<file path="src/rtl/id_ex_pipeline_register.sv">
// ID/EX boundary register: captures decoded operands and control, inserts a
// single bubble on a load-use dependency, and honours downstream stall and flush.
module id_ex_pipeline_register #(
  parameter int data_width    = 16,
  parameter int address_width = 3,
  parameter int ctrl_width    = 8
) (
  input  logic                     clk,
  input  logic                     rst,
  input  logic                     id_valid,
  input  logic [data_width-1:0]    id_read_data1,
  input  logic [data_width-1:0]    id_read_data2,
  input  logic [data_width-1:0]    id_imm,
  input  logic [address_width-1:0] id_src1,
  input  logic [address_width-1:0] id_src2,
  input  logic                     id_src1_used,
  input  logic                     id_src2_used,
  input  logic [address_width-1:0] id_dest,
  input  logic                     id_reg_write,
  input  logic                     id_mem_read,
  input  logic [ctrl_width-1:0]    id_ctrl,
  input  logic                     flush,
  input  logic                     ex_stall,
  output logic                     ex_valid,
  output logic [data_width-1:0]    ex_read_data1,
  output logic [data_width-1:0]    ex_read_data2,
  output logic [data_width-1:0]    ex_imm,
  output logic [address_width-1:0] ex_dest,
  output logic                     ex_reg_write,
  output logic                     ex_mem_read,
  output logic [ctrl_width-1:0]    ex_ctrl,
  output logic                     id_hold,
  output logic [7:0]               bubble_count
);

  logic                     valid_q, valid_d;
  logic [data_width-1:0]    rd1_q, rd1_d;
  logic [data_width-1:0]    rd2_q, rd2_d;
  logic [data_width-1:0]    imm_q, imm_d;
  logic [address_width-1:0] dest_q, dest_d;
  logic                     reg_write_q, reg_write_d;
  logic                     mem_read_q, mem_read_d;
  logic [ctrl_width-1:0]    ctrl_q, ctrl_d;
  logic [7:0]               bubble_count_q, bubble_count_d;
  logic                     hazard;

  // Only a valid load in EX can create a dependency; register 0 is an ordinary register.
  always_comb begin
    hazard = id_valid & valid_q & mem_read_q & reg_write_q &
             ((id_src1_used & (id_src1 == dest_q)) |
              (id_src2_used & (id_src2 == dest_q)));
    id_hold = !flush & (ex_stall | hazard);
  end

  always_comb begin
    valid_d        = valid_q;
    rd1_d          = rd1_q;
    rd2_d          = rd2_q;
    imm_d          = imm_q;
    dest_d         = dest_q;
    reg_write_d    = reg_write_q;
    mem_read_d     = mem_read_q;
    ctrl_d         = ctrl_q;
    bubble_count_d = bubble_count_q;
    if (flush) begin
      valid_d     = 1'b0;
      reg_write_d = 1'b0;
      mem_read_d  = 1'b0;
      ctrl_d      = '0;
    end else if (ex_stall) begin
      valid_d = valid_q;
    end else if (hazard) begin
      valid_d     = 1'b0;
      reg_write_d = 1'b0;
      mem_read_d  = 1'b0;
      ctrl_d      = '0;
      if (bubble_count_q != 8'hFF) begin
        bubble_count_d = bubble_count_q + 8'd1;
      end
    end else begin
      valid_d     = id_valid;
      rd1_d       = id_read_data1;
      rd2_d       = id_read_data2;
      imm_d       = id_imm;
      dest_d      = id_dest;
      // An empty decode slot must not carry live control into EX.
      reg_write_d = id_valid & id_reg_write;
      mem_read_d  = id_valid & id_mem_read;
      ctrl_d      = id_valid ? id_ctrl : '0;
    end
  end

  always_ff @(posedge clk or posedge rst) begin
    if (rst) begin
      valid_q        <= 1'b0;
      rd1_q          <= '0;
      rd2_q          <= '0;
      imm_q          <= '0;
      dest_q         <= '0;
      reg_write_q    <= 1'b0;
      mem_read_q     <= 1'b0;
      ctrl_q         <= '0;
      bubble_count_q <= 8'd0;
    end else begin
      valid_q        <= valid_d;
      rd1_q          <= rd1_d;
      rd2_q          <= rd2_d;
      imm_q          <= imm_d;
      dest_q         <= dest_d;
      reg_write_q    <= reg_write_d;
      mem_read_q     <= mem_read_d;
      ctrl_q         <= ctrl_d;
      bubble_count_q <= bubble_count_d;
    end
  end

  assign ex_valid      = valid_q;
  assign ex_read_data1 = rd1_q;
  assign ex_read_data2 = rd2_q;
  assign ex_imm        = imm_q;
  assign ex_dest       = dest_q;
  assign ex_reg_write  = reg_write_q;
  assign ex_mem_read   = mem_read_q;
  assign ex_ctrl       = ctrl_q;
  assign bubble_count  = bubble_count_q;

endmodule

</file>
<file path="config.mk">
export PLATFORM = asap7
export DESIGN_NAME = id_ex_pipeline_register
export DESIGN_NICKNAME = d
export VERILOG_FILES = /design/src/rtl/id_ex_pipeline_register.sv
export SDC_FILE = /design/constraint.sdc
export NUM_CORES = 1
export LEC_CHECK = 0
export ABC_AREA = 0
export BUFFER_PORTS_ARGS = -buffer_cell BUFx2_ASAP7_75t_R
export CAP_MARGIN = 25
export CORE_MARGIN = 3
export CORE_UTILIZATION = 45
export CORNER = TC
export CTS_CLUSTER_SIZE = 30
export DETAILED_ROUTE_END_ITERATION = 10
export PLACE_DENSITY = 0.77
export SYNTH_ARGS = -nofsm -noshare
export SYNTH_HDL_FRONTEND = slang
export SYNTH_SLANG_ARGS = --single-unit
</file>
<file path="constraint.sdc">
# times in ps, capacitances in fF
create_clock -name clk -period 270 [get_ports clk]
set_input_delay 0 -clock clk [delete_from_list [all_inputs] [get_ports clk]]
set_output_delay 0 -clock clk [all_outputs]
set_load 2 [all_outputs]
</file>
## Word-level counts from Yosys, hierarchy flattened

Cells that the tools add are included.

| cells by class | value |
|---|---|
| add/sub/neg operators | 1 |
| multiply operators | 0 |
| divide/modulo/power cells | 0 |
| magnitude comparators | 0 |
| equality and inequality tests | 4 |
| shift operators | 0 |
| mux-type cells | 13 |
| bitwise gates (word level) | 14 |
| reduce and logical (&&, ||, !) cells | 3 |

Operators by type and width:

| cell | count |
|---|---|
| 8-bit 2-to-1 mux | 4 |
| 1-bit bitwise AND | 9 |
| 1-bit 2-to-1 mux | 9 |
| 8-bit by 1-bit adder with 8-bit output, second input constant | 1 |
| 8-bit != test, second input constant | 1 |
| 3-bit equality test | 2 |
| 4-bit AND reduction | 1 |
| 1-bit NOT | 3 |
| 3-bit AND reduction | 1 |
| 2-bit != test, second input constant | 1 |
| 1-bit bitwise OR | 2 |
| 1-bit zero test | 1 |

| storage, ports and cells | value |
|---|---|
| register bits | 70 |
| bits in latches | 0 |
| RAM bits | 0 |
| ROM bits | 0 |
| output and inout bits | 71 |
| memories kept | 0 |

## Longest topological paths before layout

Gate-level depths: netlist of run 1.

| logic depth | value |
|---|---|
| word-level depth | 7 |
| gate-level depth with buffers | 7 |
| mapped depth without buffers | 5 |

## Worst setup path after synthesis of run 1

No wires, ideal clock.

| timing path | value |
|---|---|
| path kind | reg2reg |
| start point | register dest_q[1], in the netlist ex_dest[1] |
| end point | register bubble_count_q[2], in the netlist bubble_count[2] |
| library setup time | 26.7 ps |
| arrival | 252.2 ps |
| required time | 243.3 ps |
| slack | -8.9 ps |
| stages on the path, launching flop included | 7 |
| clock period less this slack | 278.9 ps |
| cell sequence | DFFASRHQNx1 -> XOR2x2 -> AND4x1 -> OAI21x1 -> BUFx3 -> OR4x1 -> XNOR2x1 |

| between the ends | value |
|---|---|
| cells in the longest elaborated chain, start to end | 5 |
| elaborated cells on any way between the ends | 7 |

RTL lines:

| element | line | text |
|---|---|---|
| start: declaration | 40 | `logic [address_width-1:0] dest_q, dest_d;` |
| start signal: assignment | 109 | `dest_q <= dest_d;` |
| 3-bit equality test, on equally long branches | 50, 51 |  |
| 1-bit bitwise AND, on equally long branches | 50, 51 |  |
| 1-bit bitwise OR (*) | 50 | `((id_src1_used & (id_src1 == dest_q)) \|` |
| 1-bit bitwise AND (*) | 49 | `hazard = id_valid & valid_q & mem_read_q & reg_write_q &` |
| 4-bit AND reduction (no source line) (*) | n/a |  |
| end signal: assignment | 113 | `bubble_count_q <= bubble_count_d;` |
| end: declaration | 44 | `logic [7:0] bubble_count_q, bubble_count_d;` |

Mark *: on every way between the ends. The rest lies on a longest branch, timed or not.
A chain may end at the register's enable or synchronous reset.

## Final worst setup path of run 1

| timing path | value |
|---|---|
| start point | register dest_q[2], in the netlist ex_dest[2] |
| end point | register bubble_count_q[1], in the netlist bubble_count[1] |

The elaborated chain is that of the path after synthesis.

==> metrics.txt, run 1 <==
DRT Pass-1 Iters 4; Via Count 5339; Hold Crit Class in -> reg; area growth from synthesis to layout 81.0%; Core Util, Final 84.5%; GRT overflow 0; DRC 0; first-pass GRT wire length 2370 um; DP HPWL 1120 um; clock skew 8.15 ps; Slew @ Worst Pin 118 ps; H-tree depth 3; WL final 1980 um; starting density of the core 46.7%; Peak Freq 3.30 GHz; YS warnings 1; Clock Power Share 27.9%; slowest stage delay, CP 78 ps; Clock Pin Slew Worst Setup and Hold Paths 42 ps; routed len/inst 2.24 um; share of layout cells above drive strength 1 61.9%; Port Buffers 144; Core ar. 102 sq um; RSZ-0062 raised after global routing true; top cell type's share of synthesized area 55.8%; Fillers 394; post-route ant nets 0; CTS tree built; clock tree buffer depth 2; Final WS setup -33.1 ps; Net Sw Frac 32.2%; Pins Over Slew Limit 0; slew margin rel. 63.1%; Synth area leader DFFASRHQNx1; Fin. Hold Viols 0; max-capacitance violation count 0; ratio of final minimum period to clock period 112%; # rows 37; Setup TNS Final -1697 ps; Lkg Pwr 72.1 nW; Arr. time, crit path 352 ps; DIE HEIGHT 16.3 um; Root Buffer BUFx2; cell area after synthesis 47.6 sq um; total power 0.780 mW; boundary pin count 145; total CTS buffers 9; ant diodes 0; crit end category register; Iteration-0 DRC Markers 100; register area share after synthesis 55.8%; R2R setup slack -33 ps; die area 265 sq um; synthesized flop and latch total 70; Routability Congestion 0.564; Sw Pwr 0.251 mW; crit path max fanout 4; internal power 0.529 mW; vias per inst 6.03; Cells after Synth 325; slowest cell on the critical path DFFASRHQNx1; Flop pwr share 37.4%; failing checks negative setup slack; pwr dens 9050 mW/mm^2; top post-synthesis cells by area DFFASRHQNx1, AO21x1, OA21x2; Synth cell types 20; Worst-Skew Late Latency 67 ps; Gate power share 34.7%; # clock sinks 70; setup violators final 70; pin count of the biggest net entering global routing 52; worst path required time 318 ps; GRT Util Overall 7.14%; maximum vdd drop 3.99 mV; worst-path cell chain XOR2x2 > AND4x1 > OAI21x1 > BUFx6f > BUFx12f > OR3x1 > XNOR2x2; vias in the first global route 4413; Die Wd 16.3 um; status finished with violations; CP Class reg -> reg; Nets 880; synthesized area per cell 0.146 sq um; critical path launch point type register; fin crit period 303 ps
-- worst max-delay path, delay by kind of cell, from the launching register on --
kind / cells / cell delay, ps
AND/OR/NAND/NOR: 2 / 67
XOR/XNOR: 2 / 71
AO/OA/AOI/OAI: 1 / 23
flip-flops: 1 / 78
buffers and inverters: 2 / 45
-- Yosys cell counts --
cell          n
TIEHIx1       1
OR3x1         3
XOR2x2        6
OR2x2         2
NOR2x1        4
OR4x1         6
XNOR2x1       2
BUFx3         7
XNOR2x2       4
AO21x1       61
OAI21x1       2
NAND2x1       3
AND4x1       13
AOI21x1       1
DFFASRHQNx1  70
BUFx2        13
OA21x2       52
AO32x1        1
OR5x1         2
INVx1        72
-- timing repair --
item | 4_1_cts | 5_1_grt
gates resized for setup | 18 | 25
pin swaps | 28 | 23
setup buffers | 9 | 2
hold buffers | 130 | 110
endpoints found under the hold margin | 133 | 66
gates cloned | 4 | 6
setup endpoints to repair | 64 | 71
-- cell type report --
class,instances,area [sq um],share of cell area (%)
well taps,74,2.16,2.51
flip-flops and latches,70,26.5,30.8
tie cells,70,3.06,3.56
multi-input cells,162,16.3,18.9
inverters,72,3.16,3.67
repair buffers,421,33.2,38.5
clock buffers,13,1.47,1.71
clock inverters,3,0.248,0.288
-- metrics by stage --
stage	area (sq um)	setup WS, ps	hold WS, ps	instances
floorplan	50.6	-7.63	8.00	394
global route	86.1	-46.9	0.445	885
CTS	76.3	-26.8	-18.0	767
detailed placement	63.2	-23.4	27.4	608
finish	86.1	-33.1	4.93	885
global placement	63.2	-14.7	27.2	608
-- placed cells by master (no fill, tap or decap) --
master,Yosys,final
AND4x1,13,13
AO21x1,61,61
AO32x1,1,1
AOI21x1,1,1
BUFx10,0,5
BUFx12f,0,7
BUFx2,13,392
BUFx3,7,19
BUFx4f,0,1
BUFx6f,0,10
DFFASRHQNx1,70,70
INVx1,72,71
INVx2,0,1
INVx3,0,1
INVx4,0,2
NAND2x1,3,3
NOR2x1,4,4
OA21x2,52,52
OAI21x1,2,2
OR2x2,2,2
OR3x1,3,3
OR4x1,6,6
OR5x1,2,2
TIEHIx1,1,70
XNOR2x1,2,2
XNOR2x2,4,4
XOR2x2,6,6
-- per-layer routing --
metal / part of all wire (%) / vias up / wire, um / track usage, %
M7: 0 / - / 0 / 0
M6: 0 / 0 / 0 / 0
M5: 9.7 / 0 / 192 / 5.20
M4: 14 / 112 / 280 / 4.03
M3: 50 / 477 / 996 / 13.6
M2: 26 / 2809 / 512 / 12.5
M1: - / 1941 / - / -
-- flip-flops by register name, indices dropped and copies added (netlist names) --
name,cells
ex_imm,16
ex_dest,3
ex_read_data1,16
ex_ctrl,8
ex_reg_write,1
ex_valid,1
bubble_count,8
ex_mem_read,1
ex_read_data2,16
-- final timing paths --
kind | startpoint | end | cells after the start
setup / recovery | ex_dest[2] | bubble_count[1] | 7
hold / removal | id_read_data2[6] | ex_read_data2[6] | 5
setup reg to reg | ex_dest[2] | bubble_count[1] | 7
hold reg to reg | bubble_count[7] | bubble_count[7] | 1
max in group asynchronous | rst | ex_imm[0] | 7
min in group asynchronous | rst | bubble_count[4] | 6
-- cells by family (layout without fill, tap and decap cells) --
kind of cell | Yosys count | in the layout | share of synthesized area [%]
compound gates | 117 | 117 | 23.4
xor+xnor | 12 | 12 | 4.11
buf+inv | 92 | 509 | 9.90
flops | 70 | 70 | 55.8
other cells | 1 | 70 | 0.0919
simple gates | 33 | 33 | 6.77
-- power by group through the flow --
| stage | Sequential (mW) | Combinational [mW] | Clock (mW) |
|---|---|---|---|
| 2_1_floorplan | 0.299 | 0.129 | 0 |
| 3_3_place_gp | 0.299 | 0.198 | 0 |
| 3_5_place_dp | 0.299 | 0.199 | 0 |
| 4_1_cts | 0.291 | 0.233 | 0.213 |
| 5_1_grt | 0.293 | 0.281 | 0.226 |
| 6_report | 0.292 | 0.270 | 0.217 |
No activity file was read; power rests on OpenSTA's default activity.
==> run 2, diff against run 1 <==
- CORE_UTILIZATION: 45 -> 25
- PLACE_DENSITY: 0.77 -> default
==> run 2 against run 1 <==
- the flow finishes with violations (negative hold slack, negative setup slack)
- utilization shrank 40 points
- hold slack lost 6.8 ps
- non-clock buffer count shrank 57
- largest power group unchanged
==> metrics.txt, run 2 (synthesized netlist as in run 1, its figures left out) <==
Worst R2R Start ex_dest[0]; Peak Freq 3.32 GHz; Iteration-0 DRC Markers 78; critical path launch point type register; ratio of final minimum period to clock period 112%; CTS tree built; WL final 1750 um; DP Area 64.5 sq um; vias in the first global route 4447; Clock Pin Slew Worst Setup and Hold Paths 22 ps; slew margin rel. 58.6%; status finished with violations; Root Buffer BUFx4; clock skew 3.75 ps; GRT overflow 0; worst slack on hold paths -1.88 ps; slowest cell on the critical path DFFASRHQNx1; DRC 0; post-route ant nets 0; # rows 50; DIE HEIGHT 19.8 um; R2R Path End ex_read_data1[0]; GRT Util Overall 5.03%; worst-path cell chain XOR2x2 > AND4x1 > OAI21x1 > BUFx6f > NAND2x1 > BUFx10 > OA21x2; vias per inst 5.55; Arr. time, crit path 348 ps; Die Wd 19.8 um; Critical Path Sink ex_read_data1[0]; max-capacitance violation count 0; DRT Pass-1 Iters 4; worst path required time 316 ps; crit path max fanout 18; area growth from synthesis to layout 72.5%; M2 wire length 511 um; setup violators final 64; pwr dens 9540 mW/mm^2; # clock sinks 70; FF-to-FF path depth 7; routed len/inst 2.05 um; crit end category register; Pins Over Slew Limit 0; Slew @ Worst Pin 133 ps; pin count of the biggest net entering global routing 71; CP Class reg -> reg; failing checks negative hold slack, negative setup slack; Fin. Hold Viols 1; Via Count 4738; post-place setup slack -24.0 ps; boundary pin count 145; H-tree depth 3; final instance area 82.1 sq um; Core ar. 186 sq um; Nets 823; M4 wire len 246 um; first-pass GRT wire length 2430 um; Routability Congestion 0.531; share of layout cells above drive strength 1 59.0%; Port Buffers 144; total power 0.783 mW; Worst-Skew Late Latency 63 ps; Critical path origin ex_dest[0]; slowest stage delay, CP 71 ps; most frequent cells in the layout BUFx2, INVx1, DFFASRHQNx1, TIEHIx1, AO21x1; clock tree buffer depth 2; total CTS buffers 9; Hold Crit Class in -> async; Final WS setup -31.6 ps; DP HPWL 1220 um; starting density of the core 25.6%; fin crit period 302 ps; M3 routed WL 822 um; die area 392 sq um; maximum vdd drop 2.91 mV; Lkg Pwr 64.9 nW; most common cell after layout, fill and taps aside BUFx2; R2R setup slack -32 ps; ant diodes 0; RSZ-0062 raised after global routing true
-- run 2: changes by cell type in the layout (fill, tap and decap cells not counted), moves of 2 or more --
cell,previous run,this run
BUFx4,0,9
BUFx12f,7,2
BUFx2,392,333
BUFx10,5,3
BUFx8,0,3
-- run 2: timing repair --
action | 4_1_cts | 5_1_grt
pin swaps | 13 | 10
hold buffers | 133 | 56
endpoints found under the setup margin | 67 | 70
gates resized for setup | 19 | 7
gates cloned | 3 | 2
endpoints found under the hold margin | 133 | 57
setup buffers | 8 | 1
-- run 2: worst max-delay path, delay by kind of cell, from the launching register on --
family | cells | cell delay [ps]
compound gates | 2 | 43
xor+xnor | 1 | 39
buf+inv | 2 | 60
flops | 1 | 71
simple gates | 2 | 64
-- run 2: where the power goes --
| group | internal [mW] | switching (mW) |
|---|---|---|
| Clock | 0.133 | 0.108 |
| Combinational | 0.138 | 0.111 |
| Sequential | 0.282 | 0.0107 |
| Total | 0.553 | 0.230 |
-- run 2: cell type report --
| type | instances | area, sq um |
|---|---|---|
| tap | 100 | 2.92 |
| fill | 894 | 104 |
| multi-input combinational | 162 | 16.3 |
| clock inverter | 1 | 0.0875 |
| tie | 70 | 3.06 |
| timing repair buffer | 364 | 28.1 |
| clock buffer | 15 | 1.92 |
| sequential | 70 | 26.5 |
| inverter | 72 | 3.16 |
-- run 2: per-stage QoR --
step	setup TNS, ps	util (%)	std cells
floorplan	-146	-	394
global placement	-898	34.7	637
detailed placement	-1085	34.7	637
CTS	-1603	41.8	796
global route	-2001	44.2	854
finish	-1403	44.2	854
-- run 2: routing by layer --
metal / part of all wire (%) / vias up / global-route usage [%]
M5: 9.7 / 0 / 3.17
M1: - / 1826 / -
M7: 0 / - / 0
M2: 29 / 2501 / 8.49
M4: 14 / 100 / 3.54
M6: 0 / 0 / 0
M3: 47 / 311 / 9.68
-- run 2: how the worst min path moves through the flow --
stage                      from                to  cells past startpoint
4_1_cts        id_read_data1[4]  ex_read_data1[4]                      4
3_5_place_dp   id_read_data2[6]  ex_read_data2[6]                      2
3_3_place_gp          id_imm[1]         ex_imm[1]                      2
5_1_grt                     rst        ex_imm[15]                      5
2_1_floorplan             flush           id_hold                      1
6_report                    rst  ex_read_data1[0]                      5
==> run 3, diff against run 2 <==
- BUFFER_PORTS_ARGS: -buffer_cell BUFx2_ASAP7_75t_R -> default
- DONT_BUFFER_PORTS: default -> 1
- PLACE_DENSITY: default -> 0.51
==> run 3 against run 2 <==
- the run still ends with negative hold slack, negative setup slack unresolved
- sequential share of layout area increased by 3.2 points
- clock skew increased by 0.053 ps
- largest power group unchanged
- design area decreased by 8.9%
- cell count decreased by 12%
- first-iteration DRC count increased by 110%
- largest cell class is now flip-flops and latches
==> metrics.txt, run 3 (synthesized netlist as in run 1, its figures left out) <==
status finished with violations; failing checks negative hold slack, negative setup slack; post-route ant nets 0; Lkg Pwr 56.9 nW; post-place setup slack -25.2 ps; Hold Crit Class in -> reg; worst path bufs/invs 2; vias in the first global route 3609; Slew @ Worst Pin 123 ps; worst path required time 316 ps; pin count of the biggest net entering global routing 44; ratio of final minimum period to clock period 110%; fin cells 751; die area 392 sq um; # rows 50; total CTS buffers 9; ant diodes 0; pwr dens 9610 mW/mm^2; grt M2 use 8.00%; crit end category register; M3 routed WL 791 um; Peak Freq 3.35 GHz; crit-path leading delay family flip-flops; # clock sinks 70; Root Buffer BUFx4; Pins Over Slew Limit 0; fin crit period 298 ps; Nets 722; share of layout cells above drive strength 1 52.7%; worst slack on hold paths -7.74 ps; DP HPWL 1160 um; Final WS setup -28.2 ps; crit path max fanout 5; slowest cell on the critical path DFFASRHQNx1; M2 wire length 517 um; Clock Pin Slew Worst Setup and Hold Paths 23 ps; most common cell after layout, fill and taps aside BUFx2; GRT overflow 0; Via Count 4344; CP Class reg -> reg; first-pass GRT wire length 2170 um; Worst-Skew Late Latency 62 ps; H-tree depth 3; Core ar. 186 sq um; Fin. Hold Viols 23; critical path launch point type register; Arr. time, crit path 344 ps; most frequent cells in the layout BUFx2, INVx1, DFFASRHQNx1, TIEHIx1, AO21x1; placed cells 493; M3 Usage GRT 8.42%; Port Buffers 0; GRT Util Overall 4.65%; vias per inst 5.78; DRT Pass-1 Iters 4; RSZ-0062 raised after global routing true; DRC 0; setup violators final 69; grt M4 use 3.72%; routed len/inst 2.29 um; boundary pin count 145; slew margin rel. 61.4%; starting density of the core 25.6%; clock tree buffer depth 2; Routability Congestion 0.538; worst-path cell chain XOR2x2 > AND4x1 > OAI21x1 > BUFx6f > BUFx6f > OR3x1 > XNOR2x2; slowest stage delay, CP 71 ps; area growth from synthesis to layout 57.2%; WL final 1720 um; max-capacitance violation count 0; clock skew 3.81 ps; DIE HEIGHT 19.8 um; Worst path most repeated cell BUFx6f; maximum vdd drop 2.99 mV; CTS tree built; M4 wire len 251 um; GRT busiest layer M3; Iteration-0 DRC Markers 160; Die Wd 19.8 um
-- run 3: changes by cell type in the layout (fill, tap and decap cells not counted) --
| cell | delta |
|---|---|
| BUFx2 | -100 |
| BUFx4 | +1 |
| BUFx8 | -2 |
| BUFx3 | -4 |
| BUFx12f | +2 |
| INVx4 | -1 |
| BUFx10 | -1 |
| BUFx6f | +2 |
| NAND2x1 | -1 |
| NAND2x2 | +1 |
-- run 3: worst paths after layout --
check / start / slack [ps] / to / depth (start not counted)
min in group asynchronous: rst / 15 / ex_dest[0] / 6
min reg2reg: bubble_count[7] / 62 / bubble_count[7] / 1
max: ex_dest[0] / -28 / bubble_count[4] / 7
max in group asynchronous: rst / 202 / ex_imm[14] / 6
min: id_read_data2[4] / -8 / ex_read_data2[4] / 4
max reg2reg: ex_dest[0] / -28 / bubble_count[4] / 7
-- run 3: where the power goes --
part	switching [mW]	internal, mW	total (mW)
Combinational	0.102	0.110	0.212
Clock	0.104	0.110	0.214
Sequential	0.0109	0.282	0.293
Total	0.217	0.502	0.719
-- run 3: cell type report --
class                           instances  area, sq um
Inverter                               72         3.16
Multi-Input combinational cell        162         16.3
Fill cell                             910          111
Tie cell                               70         3.06
Tap cell                              100         2.92
Clock buffer                           14         1.65
Timing Repair Buffer                  263         21.1
Sequential cell                        70         26.5
-- run 3: stage by stage --
| step | util (%) | hold WS [ps] | cell area, sq um | total power, mW | TNS (ps) |
|---|---|---|---|---|---|
| after floorplan | - | 8.00 | 50.6 | 0.427 | -146 |
| after global placement | 29.0 | 10.8 | 53.9 | 0.446 | -664 |
| after detailed placement | 29.0 | 10.9 | 53.9 | 0.448 | -1017 |
| after CTS | 34.7 | -59.1 | 64.4 | 0.688 | -1248 |
| after global routing | 40.2 | -12.4 | 74.8 | 0.744 | -1949 |
| final | 40.2 | -7.74 | 74.8 | 0.719 | -1281 |
-- run 3: what timing repair did --
action                                  4_1_cts  5_1_grt
resized for setup                            14       19
endpoints found under the setup margin       66       70
hold endpoints to repair                     93       68
pin swaps                                    17        6
setup buffers                                 5        3
hold buffers                                105      126
cloned                                        3        3
-- run 3: per-layer routing --
layer  part of all wire, %  vias to the layer above
M1                       -                     1621
M2                      30                     2278
M3                      46                      333
M4                      15                      112
M5                     9.2                        0
M6                       0                        0
M7                       0                        -
-- run 3: tightest hold or removal path, stage by stage --
cell	delay [ps]
BUFx2	15
BUFx2	17
BUFx2	17
OA21x2	22
